## config.mk

```make
export PLATFORM = asap7
export DESIGN_NAME = fetch_sequencer
export DESIGN_NICKNAME = d
export VERILOG_FILES = /design/src/rtl/fetch_sequencer.sv
export SDC_FILE = /design/constraint.sdc
export NUM_CORES = 1
export LEC_CHECK = 0
export CAP_MARGIN = 0
export CORE_MARGIN = 1
export CORE_UTILIZATION = 45
export CORNER = TC
export CTS_CLUSTER_DIAMETER = 30
export DETAILED_ROUTE_END_ITERATION = 16
export DONT_BUFFER_PORTS = 1
export GPL_ROUTABILITY_DRIVEN = 0
export GPL_TIMING_DRIVEN = 0
export HOLD_SLACK_MARGIN = 15.0
export PLACE_DENSITY = 0.6
export REMOVE_ABC_BUFFERS = 1
export SETUP_SLACK_MARGIN = 50.0
export SYNTH_ARGS = -nofsm -noshare
export SYNTH_HDL_FRONTEND = slang
export SYNTH_SLANG_ARGS = --single-unit
```

## constraint.sdc

```tcl
# times in ps, capacitances in fF
create_clock -name clock -period 1040 [get_ports clock]
set_clock_uncertainty 15 [all_clocks]
set_input_delay 52 -clock clock [delete_from_list [all_inputs] [get_ports clock]]
set_output_delay 52 -clock clock [all_outputs]
set_load 0.5 [all_outputs]
```

## src/rtl/fetch_sequencer.sv

```systemverilog
// Program-counter sequencer: drives the instruction memory address and
// hands downstream a registered {instruction, pc} pair with a valid flag.
module fetch_sequencer #(
    parameter int unsigned MEM_DEPTH = 256,
    parameter logic [31:0] RESET_PC  = 32'd0
) (
    input  logic        clock,
    input  logic        reset,
    input  logic        start,
    input  logic        stall,
    input  logic        redirect_valid,
    input  logic [31:0] redirect_target,
    output logic [31:0] AddressBus,
    input  logic [31:0] InstructionIn,
    output logic        fetch_valid,
    output logic [31:0] fetch_instr,
    output logic [31:0] fetch_pc,
    output logic        halted,
    output logic        fault
);

    typedef enum logic [1:0] {
        S_IDLE,
        S_FETCH,
        S_HALT,
        S_FAULT
    } state_t;

    state_t      r_state;
    logic [31:0] r_pc;
    logic        r_valid;
    logic [31:0] r_instr;
    logic [31:0] r_fpc;
    logic        r_halted;
    logic        r_fault;

    state_t      w_state;
    logic [31:0] w_pc;
    logic        w_valid;
    logic [31:0] w_instr;
    logic [31:0] w_fpc;
    logic        w_stop;
    logic        w_is_j;
    logic [31:0] w_imm;
    logic        w_oob;

    assign w_stop = InstructionIn[0];
    assign w_is_j = (InstructionIn[2:1] == 2'b10);
    assign w_imm  = {{8{InstructionIn[26]}}, InstructionIn[26:3]};
    assign w_oob  = (r_pc >= MEM_DEPTH);

    always_comb begin
        w_state = r_state;
        w_pc    = r_pc;
        w_valid = r_valid;
        w_instr = r_instr;
        w_fpc   = r_fpc;
        unique case (r_state)
            S_IDLE: begin
                if (start) begin
                    w_pc    = RESET_PC;
                    w_state = S_FETCH;
                end
            end
            S_FETCH: begin
                if (start) begin
                    w_pc    = RESET_PC;
                    w_valid = 1'b0;
                end else if (redirect_valid) begin
                    w_pc    = redirect_target;
                    w_valid = 1'b0;
                end else if (w_oob) begin
                    w_valid = 1'b0;
                    w_state = S_FAULT;
                end else if (!stall) begin
                    w_instr = InstructionIn;
                    w_fpc   = r_pc;
                    w_valid = 1'b1;
                    // Stop word is delivered but PC parks on it
                    if (w_stop)
                        w_state = S_HALT;
                    else if (w_is_j)
                        w_pc = r_pc + w_imm;
                    else
                        w_pc = r_pc + 32'd1;
                end
            end
            S_HALT, S_FAULT: begin
                if (start) begin
                    w_pc    = RESET_PC;
                    w_valid = 1'b0;
                    w_state = S_FETCH;
                end else if (!stall) begin
                    w_valid = 1'b0;
                end
            end
            default: w_state = S_IDLE;
        endcase
    end

    always_ff @(posedge clock or negedge reset) begin
        if (!reset) begin
            r_state  <= S_IDLE;
            r_pc     <= RESET_PC;
            r_valid  <= 1'b0;
            r_instr  <= 32'd0;
            r_fpc    <= 32'd0;
            r_halted <= 1'b0;
            r_fault  <= 1'b0;
        end else begin
            r_state  <= w_state;
            r_pc     <= w_pc;
            r_valid  <= w_valid;
            r_instr  <= w_instr;
            r_fpc    <= w_fpc;
            r_halted <= (w_state == S_HALT);
            r_fault  <= (w_state == S_FAULT);
        end
    end

    assign AddressBus  = r_pc;
    assign fetch_valid = r_valid;
    assign fetch_instr = r_instr;
    assign fetch_pc    = r_fpc;
    assign halted      = r_halted;
    assign fault       = r_fault;

endmodule

```

# [After elaboration in Yosys (flattened, before gate mapping)]
# Index checks and enable logic that the tools add are counted.
[word_totals] reg_bits=101 in_bits=69 out_inout_bits=99 wordCells=55
[op_classes] n_addsub=2 magnitude_cmp=1 n_eq_ne=12 mux=22 bitwise=4 reduce_logical=7
[ops] op="$mux 32" count=7
[ops] op="$pmux 32 s2" count=1
[ops] op="$add 32x1->32 const B" count=1
[ops] op="$add 32x32->32" count=1
[ops] op="$ge 32x9->1 const B" count=1
[ops] op="$mux 2" count=6
[ops] op="$ne 4x4->1 const B" count=3
[ops] op="$eq 2x2->1 const B" count=5
[ops] op="$mux 1" count=6
[ops] op="$ne 5x5->1 const B" count=1
[ops] op="$reduce_and 5->1" count=1
[ops] op="$not 1->1" count=4
[ops] op="$pmux 2 s2" count=1
[ops] op="$reduce_and 4->1" count=1
[ops] op="$ne 3x3->1 const B" count=1
[ops] op="$reduce_and 3->1" count=1
[ops] op="$reduce_or 3->1" count=1
[ops] op="$eq 2x1->1 const B" count=1
[ops] op="$logic_not 2->1" count=1
[ops] op="$ne 2x1->1 const B" count=1
[ops] op="$pmux 1 s2" count=1
[ops] op="$reduce_bool 2->1" count=1
[ops] op="$reduce_or 2->1" count=1

# [Longest topological paths before layout]
# Gate-level depths: netlist of run 1.
[logic_depth] ltp_word=8 mapped_depth=17

# [Worst setup path before layout of run 1]
# OpenSTA, ideal clock, no wires.
[synth_path] path_type="in2reg" start="input port InstructionIn[1]" end="register r_pc[26] (netlist: AddressBus[26])" setup_ps=20.9 t_arrival_ps=510.3 t_required_ps=1004.1 slack_ps=493.8 cell_stages=17 n_path_buf=3 path_cell_list="INVx2 > AND2x4 > BUFx3 > BUFx2 > BUFx2 > NAND2x1 > FAx1 > AND2x2 > AO32x1 > OA31x2 > AO21x1 > AO211x2 > AND5x1 > OR3x1 > XNOR2x2 > OAI21x1 > AO22x1"
[synth_via] elab_chain_len=8
[synth_lines] element="from (decl)" line="14" rtl="input logic [31:0] InstructionIn,"
[synth_lines] element="$eq 2x2->1" line="48" rtl="assign w_is_j = (InstructionIn[2:1] == 2'b10);"
[synth_lines] element="$mux 32" line="82" rtl="else if (w_is_j)"
[synth_lines] element="$mux 32" line="80" rtl="if (w_stop)"
[synth_lines] element="$mux 32" line="75" rtl="end else if (!stall) begin"
[synth_lines] element="$mux 32" line="72" rtl="end else if (w_oob) begin"
[synth_lines] element="$mux 32" line="69" rtl="end else if (redirect_valid) begin"
[synth_lines] element="$mux 32" line="66" rtl="if (start) begin"
[synth_lines] element="$pmux 32 s2" line="58" rtl="unique case (r_state)"
[synth_lines] element="to (signal assigned)" line="112" rtl="r_pc <= w_pc;"
[synth_lines] element="to (decl)" line="30" rtl="logic [31:0] r_pc;"
# No other way between the ends. The select of a mux whose other input is x is not followed.
# A chain may end at the register's enable or synchronous reset.

# [Worst setup path after layout of run 1]
[layout_path] start="register r_pc[11] (netlist: AddressBus[11])" end="register r_pc[21] (netlist: AddressBus[21])"
[layout_via] elab_chain_len=8
[layout_lines] element="$add 32x1->32 / $add 32x32->32 (equally long branches)" line="85, 83"
[layout_lines] element="$mux 32" line="82"
[layout_lines] element="$mux 32" line="80"
[layout_lines] element="$mux 32" line="75"
[layout_lines] element="$mux 32" line="72"
[layout_lines] element="$mux 32" line="69"
[layout_lines] element="$mux 32" line="66"
[layout_lines] element="$pmux 32 s2" line="58"
# Parallel ways exist; a longest one is shown, timed or not. The select of a mux whose other input is x is not followed.

==> impl_metrics.py, run 1 <==
metrics = {
    "run_status": {
        "outcome": "finished, final reports clean",
    },
    "sta": {
        "hold_viol": 0,
        "tightestPinTransition_ps": 296,
        "finalSetupViolCount": 0,
        "timing.final.ws_setup_ps": 481,
        "grt_setup_unrepaired": "false",
        "maxSlewViolCount": 0,
        "period_share_pct": 53.7,
        "final_total_negative_setup_slack_ps": 0,
        "worst_hold_slack_ps": 18.1,
        "timing.fmax_ghz": 1.79,
        "finalCriticalPeriod_ps": 559,
        "worst_slew_margin_rel_pct": 7.35,
    },
    "route": {
        "top_signal_layer_used": "M5",
        "drc_errors": 0,
        "m2_routed_wirelength_after_detailed_routing_um": 1250,
        "antenna_violating_nets_post_route": 0,
        "detail_route.iter0.violations": 309,
        "num_vias": 9933,
        "post_drt_via_cell_ratio": 7.43,
        "total_length_of_routed_m4_wires_um": 289,
        "firstDrtPassIters": 4,
        "post_drt_wl_per_cell_um": 2.34,
        "drt-total-wl_um": 3130,
        "dr_wl_m3_um": 1480,
    },
    "clock_network": {
        "clk_root_buffer_cell": "BUFx4",
        "cts.repair_timing.setup_buffer_count": 0,
        "clockBufferDepth": 2,
        "numCtsBuffers": 9,
        "cts_max_level": 3,
        "hold_buffers": 201,
        "clk_latency_ps": 72,
        "clk_pin_slew_ps": 37,
        "cts.sinks": 101,
        "cts_tree": "built",
    },
    "synth": {
        "yosys_register_bits": 101,
        "synth-main-ff-cell": "DFFASRHQNx1",
        "synthTopCellsByArea": "DFFASRHQNx1, XNOR2x2, NOR2x1",
        "yosysSeqAreaShare_pct": 31.1,
        "yosys.area.top_type_share_pct": 31.1,
        "post_synth_xor_area_fraction_pct": 8.92,
        "adder_cell_share_of_the_synthesized_area_pct": 1.34,
        "synth-compound-area-share_pct": 26.8,
        "synthesis.area_per_instance_um2": 0.127,
        "post_synth_instance_area_um2": 123,
        "synthSimpleGateAreaFrac_pct": 21.9,
        "synth_largest_area_cell": "DFFASRHQNx1",
        "async_set_or_reset_flop_fraction_in_the_synthesized_netlist_pct": 100,
        "yosysWarningCount": 1,
        "synth.distinct_cells": 44,
        "synth_comb_area_leader": "compound AO/OA/AOI/OAI gates",
        "cells_after_synth": 970,
    },
    "pwr": {
        "power-per-cell-area_nw_per_um2": 3000,
        "power.ir.vdd_worst_v": 0.00257,
        "leakagePower_nw": 113,
    },
    "critical_path": {
        "criticalPathCategory": "register to register",
        "crit_path_end_kind": "register",
        "crit_path_max_fanout": 17,
        "cp_slowest_stage_delay_ps": 97,
        "cp_data_required_time_ps": 1095,
        "critical_path.cell_chain": "AND4x1 -> AND4x1 -> AND5x1 -> AO21x1 -> AOI21x1 -> BUFx10 -> AO32x1 -> BUFx2 -> AO21x1 -> BUFx2",
        "critical_path_buf_inv_count": 3,
        "critical_path_arrival_ps": 614,
        "critical-path-top-delay-family": "compound AO/OA/AOI/OAI gates",
        "worst_path_max_delay_cell": "DFFASRHQNx1",
        "worst_r2r_startpoint": "AddressBus[11]",
        "kind_of_start_point_of_the_critical_path": "register",
        "crit_path_start": "AddressBus[11]",
    },
    "floorplanning": {
        "floorplan.io_pins": 168,
        "starting_utilization_of_the_core_area_pct": 46.1,
        "floorplan.die.height_um": 18.5,
        "die_extent_in_x_um": 18.5,
        "floorplan.die_area_um2": 343,
        "count_of_standard_cell_rows": 60,
        "floorplan.core_area_um2": 267,
    },
    "worst_hold_path": {
        "holdCritPathClass": "input port to register",
        "hp-start": "InstructionIn[0]",
    },
    "placed_design": {
        "port_buffers": 0,
        "dp_hpwl_um": 2070,
        "dp_worst_setup_slack_ps": 425,
        "place_area_um2": 126,
    },
    "run": {
        "max_cap_violations": 0,
    },
    "finish": {
        "multi_input_area_um2": 72.4,
        "nets": 1281,
        "nFillCells": 1497,
        "seqCellArea_um2": 38.3,
        "design_area_um2": 143,
        "antenna-diode-count": 0,
        "flow.area_growth_from_synthesis_pct": 16.4,
        "final_layout_size_suffix_gt1_share_pct": 40.7,
    },
    "grt": {
        "largest_net_degree_at_the_start_of_global_routing": 102,
        "global_route.usage.total_pct": 10.7,
        "first_global_vias": 9101,
        "grt_pass1_wl_um": 4730,
        "globalRouteOverflowTotal": 0,
    },
}
[state kept, by name, indices dropped and copies added, names as in the netlist]
signal	flops
fault	1
fetch_valid	1
AddressBus	32
fetch_instr	32
r_state	2
halted	1
fetch_pc	32
[stage by stage]
stage / utilization [%] / std cells / total power, mW
after CTS: 53.5 / 1332 / 0.430
after global routing: 53.6 / 1336 / 0.445
final: 53.6 / 1336 / 0.429
after detailed placement: 47.1 / 1115 / 0.327
after floorplan: - / 990 / 0.308
after global placement: 46.6 / 1110 / 0.325
[worst reg2reg max path, stage delays in order (launching register included)]
cell and delay [ps]:
DFFASRHQNx1 97, AND4x1 49, AND4x1 37, AND5x1 55
AO21x1 72, AOI21x1 81, BUFx10 55, AO32x1 38
BUFx2 20, AO21x1 21, BUFx2 19
[Yosys cell counts, drive strengths merged, types with 11 or more instances]
master       n
AO21        91
BUF         80
AO32        36
MAJ         11
OR2         19
AND2        64
AND4        16
INV        120
OR3         20
NOR2        94
AND3        42
NAND2       28
AOI22       12
OA211       32
XNOR2       66
AO22        18
OA21        52
DFFASRHQN  101
[final timing paths]
path,to,slack [ps],cells after the start
worst max-delay path,AddressBus[21],481,10
worst min-delay path,fetch_instr[0],18,4
worst max register to register,AddressBus[21],481,10
worst min register to register,fetch_pc[24],42,1
max in group asynchronous,AddressBus[18],885,4
min in group asynchronous,AddressBus[14],21,4
[logic make-up (layout without fill, tap and decap cells)]
group,after synthesis,count (layout)
XOR/XNOR,68,68
AO/OA/AOI/OAI,290,290
other,1,101
adder cells (fa/ha/maj),12,12
buffers and inverters,200,346
flip-flops,101,101
AND/OR/NAND/NOR,298,298
[report_power, final]
part	internal (mW)	switching [mW]
combinational	0.0944	0.0719
sequential	0.160	0.0316
clock	0.0215	0.0499
[cells in the final DEF, fill, tap and decap left out, types with 9 or more instances in the layout]
cell type / instances
AND2x2: 63
AND3x1: 42
AND4x1: 16
AO21x1: 91
AO22x1: 18
AO32x1: 36
AOI22x1: 12
BUFx2: 203
BUFx4: 9
DFFASRHQNx1: 101
INVx1: 105
INVx2: 10
MAJx2: 11
NAND2x1: 28
NOR2x1: 94
OA211x2: 32
OA21x2: 52
OAI21x1: 10
OAI22x1: 10
OR2x2: 19
OR3x1: 20
TIEHIx1: 101
XNOR2x2: 62
[final cells by class]
class                           instances  area share (%)
Tap cell                              120            2.45
Tie cell                              101            3.09
Clock buffer                            9           0.642
Inverter                              120            3.94
Timing Repair Buffer                  210            11.6
Sequential cell                       101            26.8
Clock inverter                          7           0.866
Multi-Input combinational cell        668            50.6
[routing by layer]
metal	global-route usage, %	up-vias
M4	2.53	114
M1	-	3690
M2	26.0	5571
M5	2.49	0
M7	0	-
M3	21.3	558
M6	0	0
Power figures use the tool's default switching activity.
==> run 2, diff against run 1 <==
--- a/config.mk
+++ b/config.mk
@@ -15,7 +15,7 @@
 export GPL_ROUTABILITY_DRIVEN = 0
 export GPL_TIMING_DRIVEN = 0
 export HOLD_SLACK_MARGIN = 15.0
-export PLACE_DENSITY = 0.6
+export PLACE_DENSITY = 0.62
 export REMOVE_ABC_BUFFERS = 1
 export SETUP_SLACK_MARGIN = 50.0
 export SYNTH_ARGS = -nofsm -noshare
==> constraint.sdc (replaced) <==
# times in ps, capacitances in fF
create_clock -name clock -period 500 [get_ports clock]
set_clock_uncertainty 15 [all_clocks]
set_input_delay 25 -clock clock [delete_from_list [all_inputs] [get_ports clock]]
set_output_delay 25 -clock clock [all_outputs]
set_load 0.5 [all_outputs]
==> run 2 against run 1 <==
Effect of this change:
- flip-flop and latch count did not move
- fmax is 25% higher
- final cell count rose by 11%
- critical path depth grew 3
- worst setup slack worse by 430 ps
- critical path type unchanged
==> impl_metrics.py, run 2 (synthesis results as in run 1) <==
metrics = {
    "clock_network": {
        "cts.sinks": 101,
        "clk_root_buffer_cell": "BUFx4",
        "cts_tree": "built",
        "clk_pin_slew_ps": 37,
        "numCtsBuffers": 9,
        "clk_latency_ps": 73,
        "clockBufferDepth": 2,
        "cts_max_level": 3,
    },
    "critical_path": {
        "kind_of_start_point_of_the_critical_path": "register",
        "criticalPathCategory": "register to register",
        "critical_path_arrival_ps": 486,
        "crit_path_end_kind": "register",
        "crit_path_max_fanout": 4,
        "cp_data_required_time_ps": 539,
    },
    "route": {
        "drt-total-wl_um": 3370,
        "post_drt_via_cell_ratio": 7.24,
        "antenna_violating_nets_post_route": 0,
        "drc_errors": 0,
        "num_vias": 10728,
        "firstDrtPassIters": 4,
        "detail_route.iter0.violations": 276,
        "post_drt_wl_per_cell_um": 2.27,
    },
    "placed_design": {
        "dp_hpwl_um": 2070,
        "place_area_um2": 126,
        "placedCellCount": 1115,
        "port_buffers": 0,
    },
    "floorplanning": {
        "floorplan.core_area_um2": 267,
        "floorplan.die.height_um": 18.5,
        "floorplan.io_pins": 168,
        "floorplan.die_area_um2": 343,
        "count_of_standard_cell_rows": 60,
        "die_extent_in_x_um": 18.5,
        "starting_utilization_of_the_core_area_pct": 46.1,
    },
    "sta": {
        "finalSetupViolCount": 0,
        "worst_slew_margin_rel_pct": 36.7,
        "hold_viol": 0,
        "maxSlewViolCount": 0,
        "period_share_pct": 89.4,
        "timing.fmax_ghz": 2.24,
        "grt_setup_unrepaired": "true",
        "finalCriticalPeriod_ps": 447,
        "tightestPinTransition_ps": 202,
    },
    "run": {
        "max_cap_violations": 0,
    },
    "pwr": {
        "leakagePower_nw": 130,
        "power-per-cell-area_nw_per_um2": 5910,
        "power.ir.vdd_worst_v": 0.00556,
    },
    "finish": {
        "layout.cells.most_common": "BUFx2",
        "finalNonFillerCells": 1482,
        "flow.area_growth_from_synthesis_pct": 26.7,
        "nets": 1427,
        "nFillCells": 1477,
        "final_layout_size_suffix_gt1_share_pct": 47.7,
        "layout_common_cells": "BUFx2, INVx1, DFFASRHQNx1, TIEHIx1, NOR2x1",
        "design_area_um2": 156,
        "antenna-diode-count": 0,
    },
    "worst_hold_path": {
        "holdCritPathClass": "input port to register",
    },
    "run_status": {
        "outcome": "finished, final reports clean",
    },
    "grt": {
        "first_global_vias": 9164,
        "grt_pass1_wl_um": 4880,
        "largest_net_degree_at_the_start_of_global_routing": 102,
        "globalRouteOverflowTotal": 0,
        "global_route.usage.total_pct": 11.1,
    },
}
[run 2: changes by cell type in the layout (fill, tap and decap cells not counted), sizes merged]
cell     previous run  this run
BUF               219       365
CKINVDC             2         4
INV               125       123
[run 2: cell type report]
type | count | area [µm²] | share of cell area (%)
multi-input cells | 668 | 72.9 | 46.8
clock buffers | 9 | 0.919 | 0.590
flip-flops and latches | 101 | 38.3 | 24.6
repair buffers | 356 | 28.3 | 18.2
inverters | 120 | 5.67 | 3.64
well taps | 120 | 3.50 | 2.25
tie cells | 101 | 4.42 | 2.84
clock inverters | 7 | 1.75 | 1.12
[run 2: routing by layer]
layer | vias to the layer above | global-route usage, % | wire length, µm
M3 | 697 | 22.3 | 1660
M7 | - | 0 | 0
M2 | 5927 | 26.0 | 1260
M1 | 3979 | - | -
M4 | 125 | 2.89 | 328
M5 | 0 | 2.96 | 118
M6 | 0 | 0 | 0
[run 2: worst paths after layout]
path | startpoint | endpoint | slack, ps | depth (start not counted)
worst max register to register | AddressBus[0] | AddressBus[26] | 53 | 13
worst min-delay path | redirect_target[22] | AddressBus[22] | 16 | 6
max in group asynchronous | reset | fetch_pc[5] | 376 | 6
min in group asynchronous | reset | fetch_pc[11] | 26 | 6
worst min register to register | fetch_pc[25] | fetch_pc[25] | 42 | 1
worst max-delay path | AddressBus[0] | AddressBus[26] | 53 | 13
[run 2: power breakdown]
part	switching, mW	total, mW	leakage [nW]	internal, mW
Combinational	0.162	0.372	110	0.210
Clock	0.108	0.155	2.43	0.0464
Sequential	0.0622	0.394	17.7	0.331
Total	0.332	0.921	130	0.588
[run 2: worst max-delay path, cell delays in order (launching register included)]
cell         delay [ps]
DFFASRHQNx1          71
INVx2                22
NAND2x2              13
FAx1                 32
AND2x2               27
AO32x1               26
OA31x2               32
AO21x2               26
AO211x2              31
AND5x1               39
OR3x1                20
XNOR2x2              38
OAI21x1              12
AO22x1               25
[run 2: timing repair]
item | CTS | global route
hold buffers | 232 | 75
endpoints found under the setup margin | 39 | 34
pin swaps | 10 | 4
setup buffers | 18 | 24
hold endpoints to repair | 184 | 44
[run 2: metrics by stage]
step           setup WS, ps  power (mW)  TNS (ps)  hold slack (ps)  util (%)
4_1_cts                48.3       0.900         0            -67.2      55.3
3_5_place_dp          -89.7       0.681      -665            -9.07      47.1
3_3_place_gp           -121       0.676     -6331            -9.31      46.6
2_1_floorplan         -40.4       0.641     -1404            -11.2         -
6_report               53.1       0.921         0             16.3      58.4
5_1_grt                41.0       0.954         0             14.9      58.4
==> run 3, diff against run 2 <==
--- a/config.mk
+++ b/config.mk
@@ -15,7 +15,7 @@
 export GPL_ROUTABILITY_DRIVEN = 0
 export GPL_TIMING_DRIVEN = 0
 export HOLD_SLACK_MARGIN = 15.0
-export PLACE_DENSITY = 0.62
+export PLACE_DENSITY = 0.61
 export REMOVE_ABC_BUFFERS = 1
 export SETUP_SLACK_MARGIN = 50.0
 export SYNTH_ARGS = -nofsm -noshare
==> run 3 against run 2 <==
Effect of this change:
- sequential power about the same
- largest cell class unchanged
- via count about the same
- design area down 0.54%
- critical path depth unchanged
- worst setup slack worse by 13 ps
- total power down 0.13%
- global-route usage about the same
- register-to-register slack worse by 13 ps
- die area unchanged
==> impl_metrics.py, run 3 (synthesis results as in run 1) <==
metrics = {
    "run_status": {
        "outcome": "finished, final reports clean",
    },
    "placed_design": {
        "dp_hpwl_um": 2060,
        "dp_worst_setup_slack_ps": -89.8,
        "place_area_um2": 126,
        "port_buffers": 0,
    },
    "route": {
        "total_length_of_routed_m4_wires_um": 323,
        "drc_errors": 0,
        "drt-total-wl_um": 3380,
        "detail_route.iter0.violations": 259,
        "post_drt_wl_per_cell_um": 2.29,
        "post_drt_via_cell_ratio": 7.25,
        "antenna_violating_nets_post_route": 0,
        "dr_wl_m3_um": 1640,
        "firstDrtPassIters": 4,
        "m2_routed_wirelength_after_detailed_routing_um": 1280,
        "num_vias": 10722,
    },
    "sta": {
        "worst_slew_margin_rel_pct": 22.6,
        "finalSetupViolCount": 0,
        "tightestPinTransition_ps": 248,
        "maxSlewViolCount": 0,
        "grt_setup_unrepaired": "true",
        "finalCriticalPeriod_ps": 460,
        "timing.fmax_ghz": 2.18,
        "timing.final.ws_setup_ps": 40.4,
        "final_total_negative_setup_slack_ps": 0,
        "hold_viol": 0,
        "period_share_pct": 91.9,
    },
    "clock_network": {
        "numCtsBuffers": 9,
        "cts.sinks": 101,
        "clk_root_buffer_cell": "BUFx4",
        "clockBufferDepth": 2,
        "clk_latency_ps": 74,
        "cts_max_level": 3,
        "clk_pin_slew_ps": 44,
        "cts_tree": "built",
    },
    "grt": {
        "globalRouteOverflowTotal": 0,
        "grt_pass1_wl_um": 4850,
        "first_global_vias": 9180,
        "largest_net_degree_at_the_start_of_global_routing": 102,
        "global_route.usage.total_pct": 11.1,
    },
    "critical_path": {
        "criticalPathCategory": "register to register",
        "crit_path_end_kind": "register",
        "critical_path_arrival_ps": 500,
        "kind_of_start_point_of_the_critical_path": "register",
        "cp_data_required_time_ps": 541,
        "crit_path_max_fanout": 4,
    },
    "worst_hold_path": {
        "holdCritPathClass": "input port to async pin",
    },
    "finish": {
        "design_area_um2": 155,
        "final_layout_size_suffix_gt1_share_pct": 47.3,
        "nets": 1423,
        "post-route-util_pct": 58.0,
        "layout.cells.most_common": "BUFx2",
        "antenna-diode-count": 0,
        "layout_common_cells": "BUFx2, INVx1, DFFASRHQNx1, TIEHIx1, NOR2x1",
        "flow.area_growth_from_synthesis_pct": 26.0,
        "nFillCells": 1423,
    },
    "pwr": {
        "power-per-cell-area_nw_per_um2": 5940,
        "totalPowerFinal_mw": 0.919,
        "leakagePower_nw": 129,
        "power.ir.vdd_worst_v": 0.00445,
    },
    "floorplanning": {
        "floorplan.die_area_um2": 343,
        "floorplan.io_pins": 168,
        "floorplan.core_area_um2": 267,
        "die_extent_in_x_um": 18.5,
        "count_of_standard_cell_rows": 60,
        "starting_utilization_of_the_core_area_pct": 46.1,
        "floorplan.die.height_um": 18.5,
    },
    "run": {
        "max_cap_violations": 0,
    },
}
## run 3: cell count changes in the layout (fill, tap and decap cells not counted), sizes merged
cell,previous run,this run
CKINVDC,4,3
BUF,365,361
INV,123,124
## run 3: worst paths after layout
kind,start,end,slack [ps],cells past startpoint
setup reg to reg,AddressBus[0],AddressBus[24],40,13
hold / removal,reset,fetch_pc[11],15,6
hold reg to reg,fetch_pc[24],fetch_pc[24],43,1
setup / recovery,AddressBus[0],AddressBus[24],40,13
max in group asynchronous,reset,fetch_pc[6],362,6
min in group clock,redirect_valid,AddressBus[28],17,3
## run 3: what timing repair did
item                                   CTS  global route
setup buffers                           16            18
setup endpoints to repair               61            29
cloned                                   0             1
hold buffers                           231            79
pin swaps                               10             8
endpoints found under the hold margin  185            52
## run 3: cell type report
class	count	area (µm²)	area share, %
Multi-Input combinational cell	668	72.7	47.0
Sequential cell	101	38.3	24.7
Timing Repair Buffer	352	27.8	18.0
Inverter	120	5.67	3.66
Tie cell	101	4.42	2.85
Tap cell	120	3.50	2.26
Clock inverter	7	1.50	0.970
Clock buffer	9	0.919	0.593
## run 3: power breakdown
part / switching (mW) / leakage, nW / total, mW / internal (mW)
clock network: 0.111 / 2.42 / 0.157 / 0.0460
logic: 0.161 / 109 / 0.369 / 0.208
registers: 0.0623 / 17.7 / 0.394 / 0.331
## run 3: critical path, cell delays in order (launching register included)
cell	delay, ps
DFFASRHQNx1	74
INVx2	23
NAND2x2	13
FAx1	33
AND2x2	27
AO32x1	26
OA31x2	33
AO211x2	29
AO21x2	27
AO32x1	34
AOI22x1	22
OA21x2	34
XNOR2x2	29
AO21x1	18
## run 3: through the flow
| step | hold slack (ps) | instances |
|---|---|---|
| floorplan | -11.2 | 990 |
| global placement | -8.98 | 1110 |
| detailed placement | -8.98 | 1115 |
| CTS | -44.4 | 1378 |
| global route | 14.8 | 1478 |
| finish | 15.0 | 1478 |
## run 3: per-layer routing
layer / vias to the layer above / global-route usage [%] / part of all wire [%]
M7: - / 0 / 0
M4: 114 / 2.57 / 9.6
M2: 5939 / 26.2 / 38
M3: 698 / 22.1 / 48
M1: 3971 / - / -
M6: 0 / 0 / 0
M5: 0 / 3.30 / 4.1
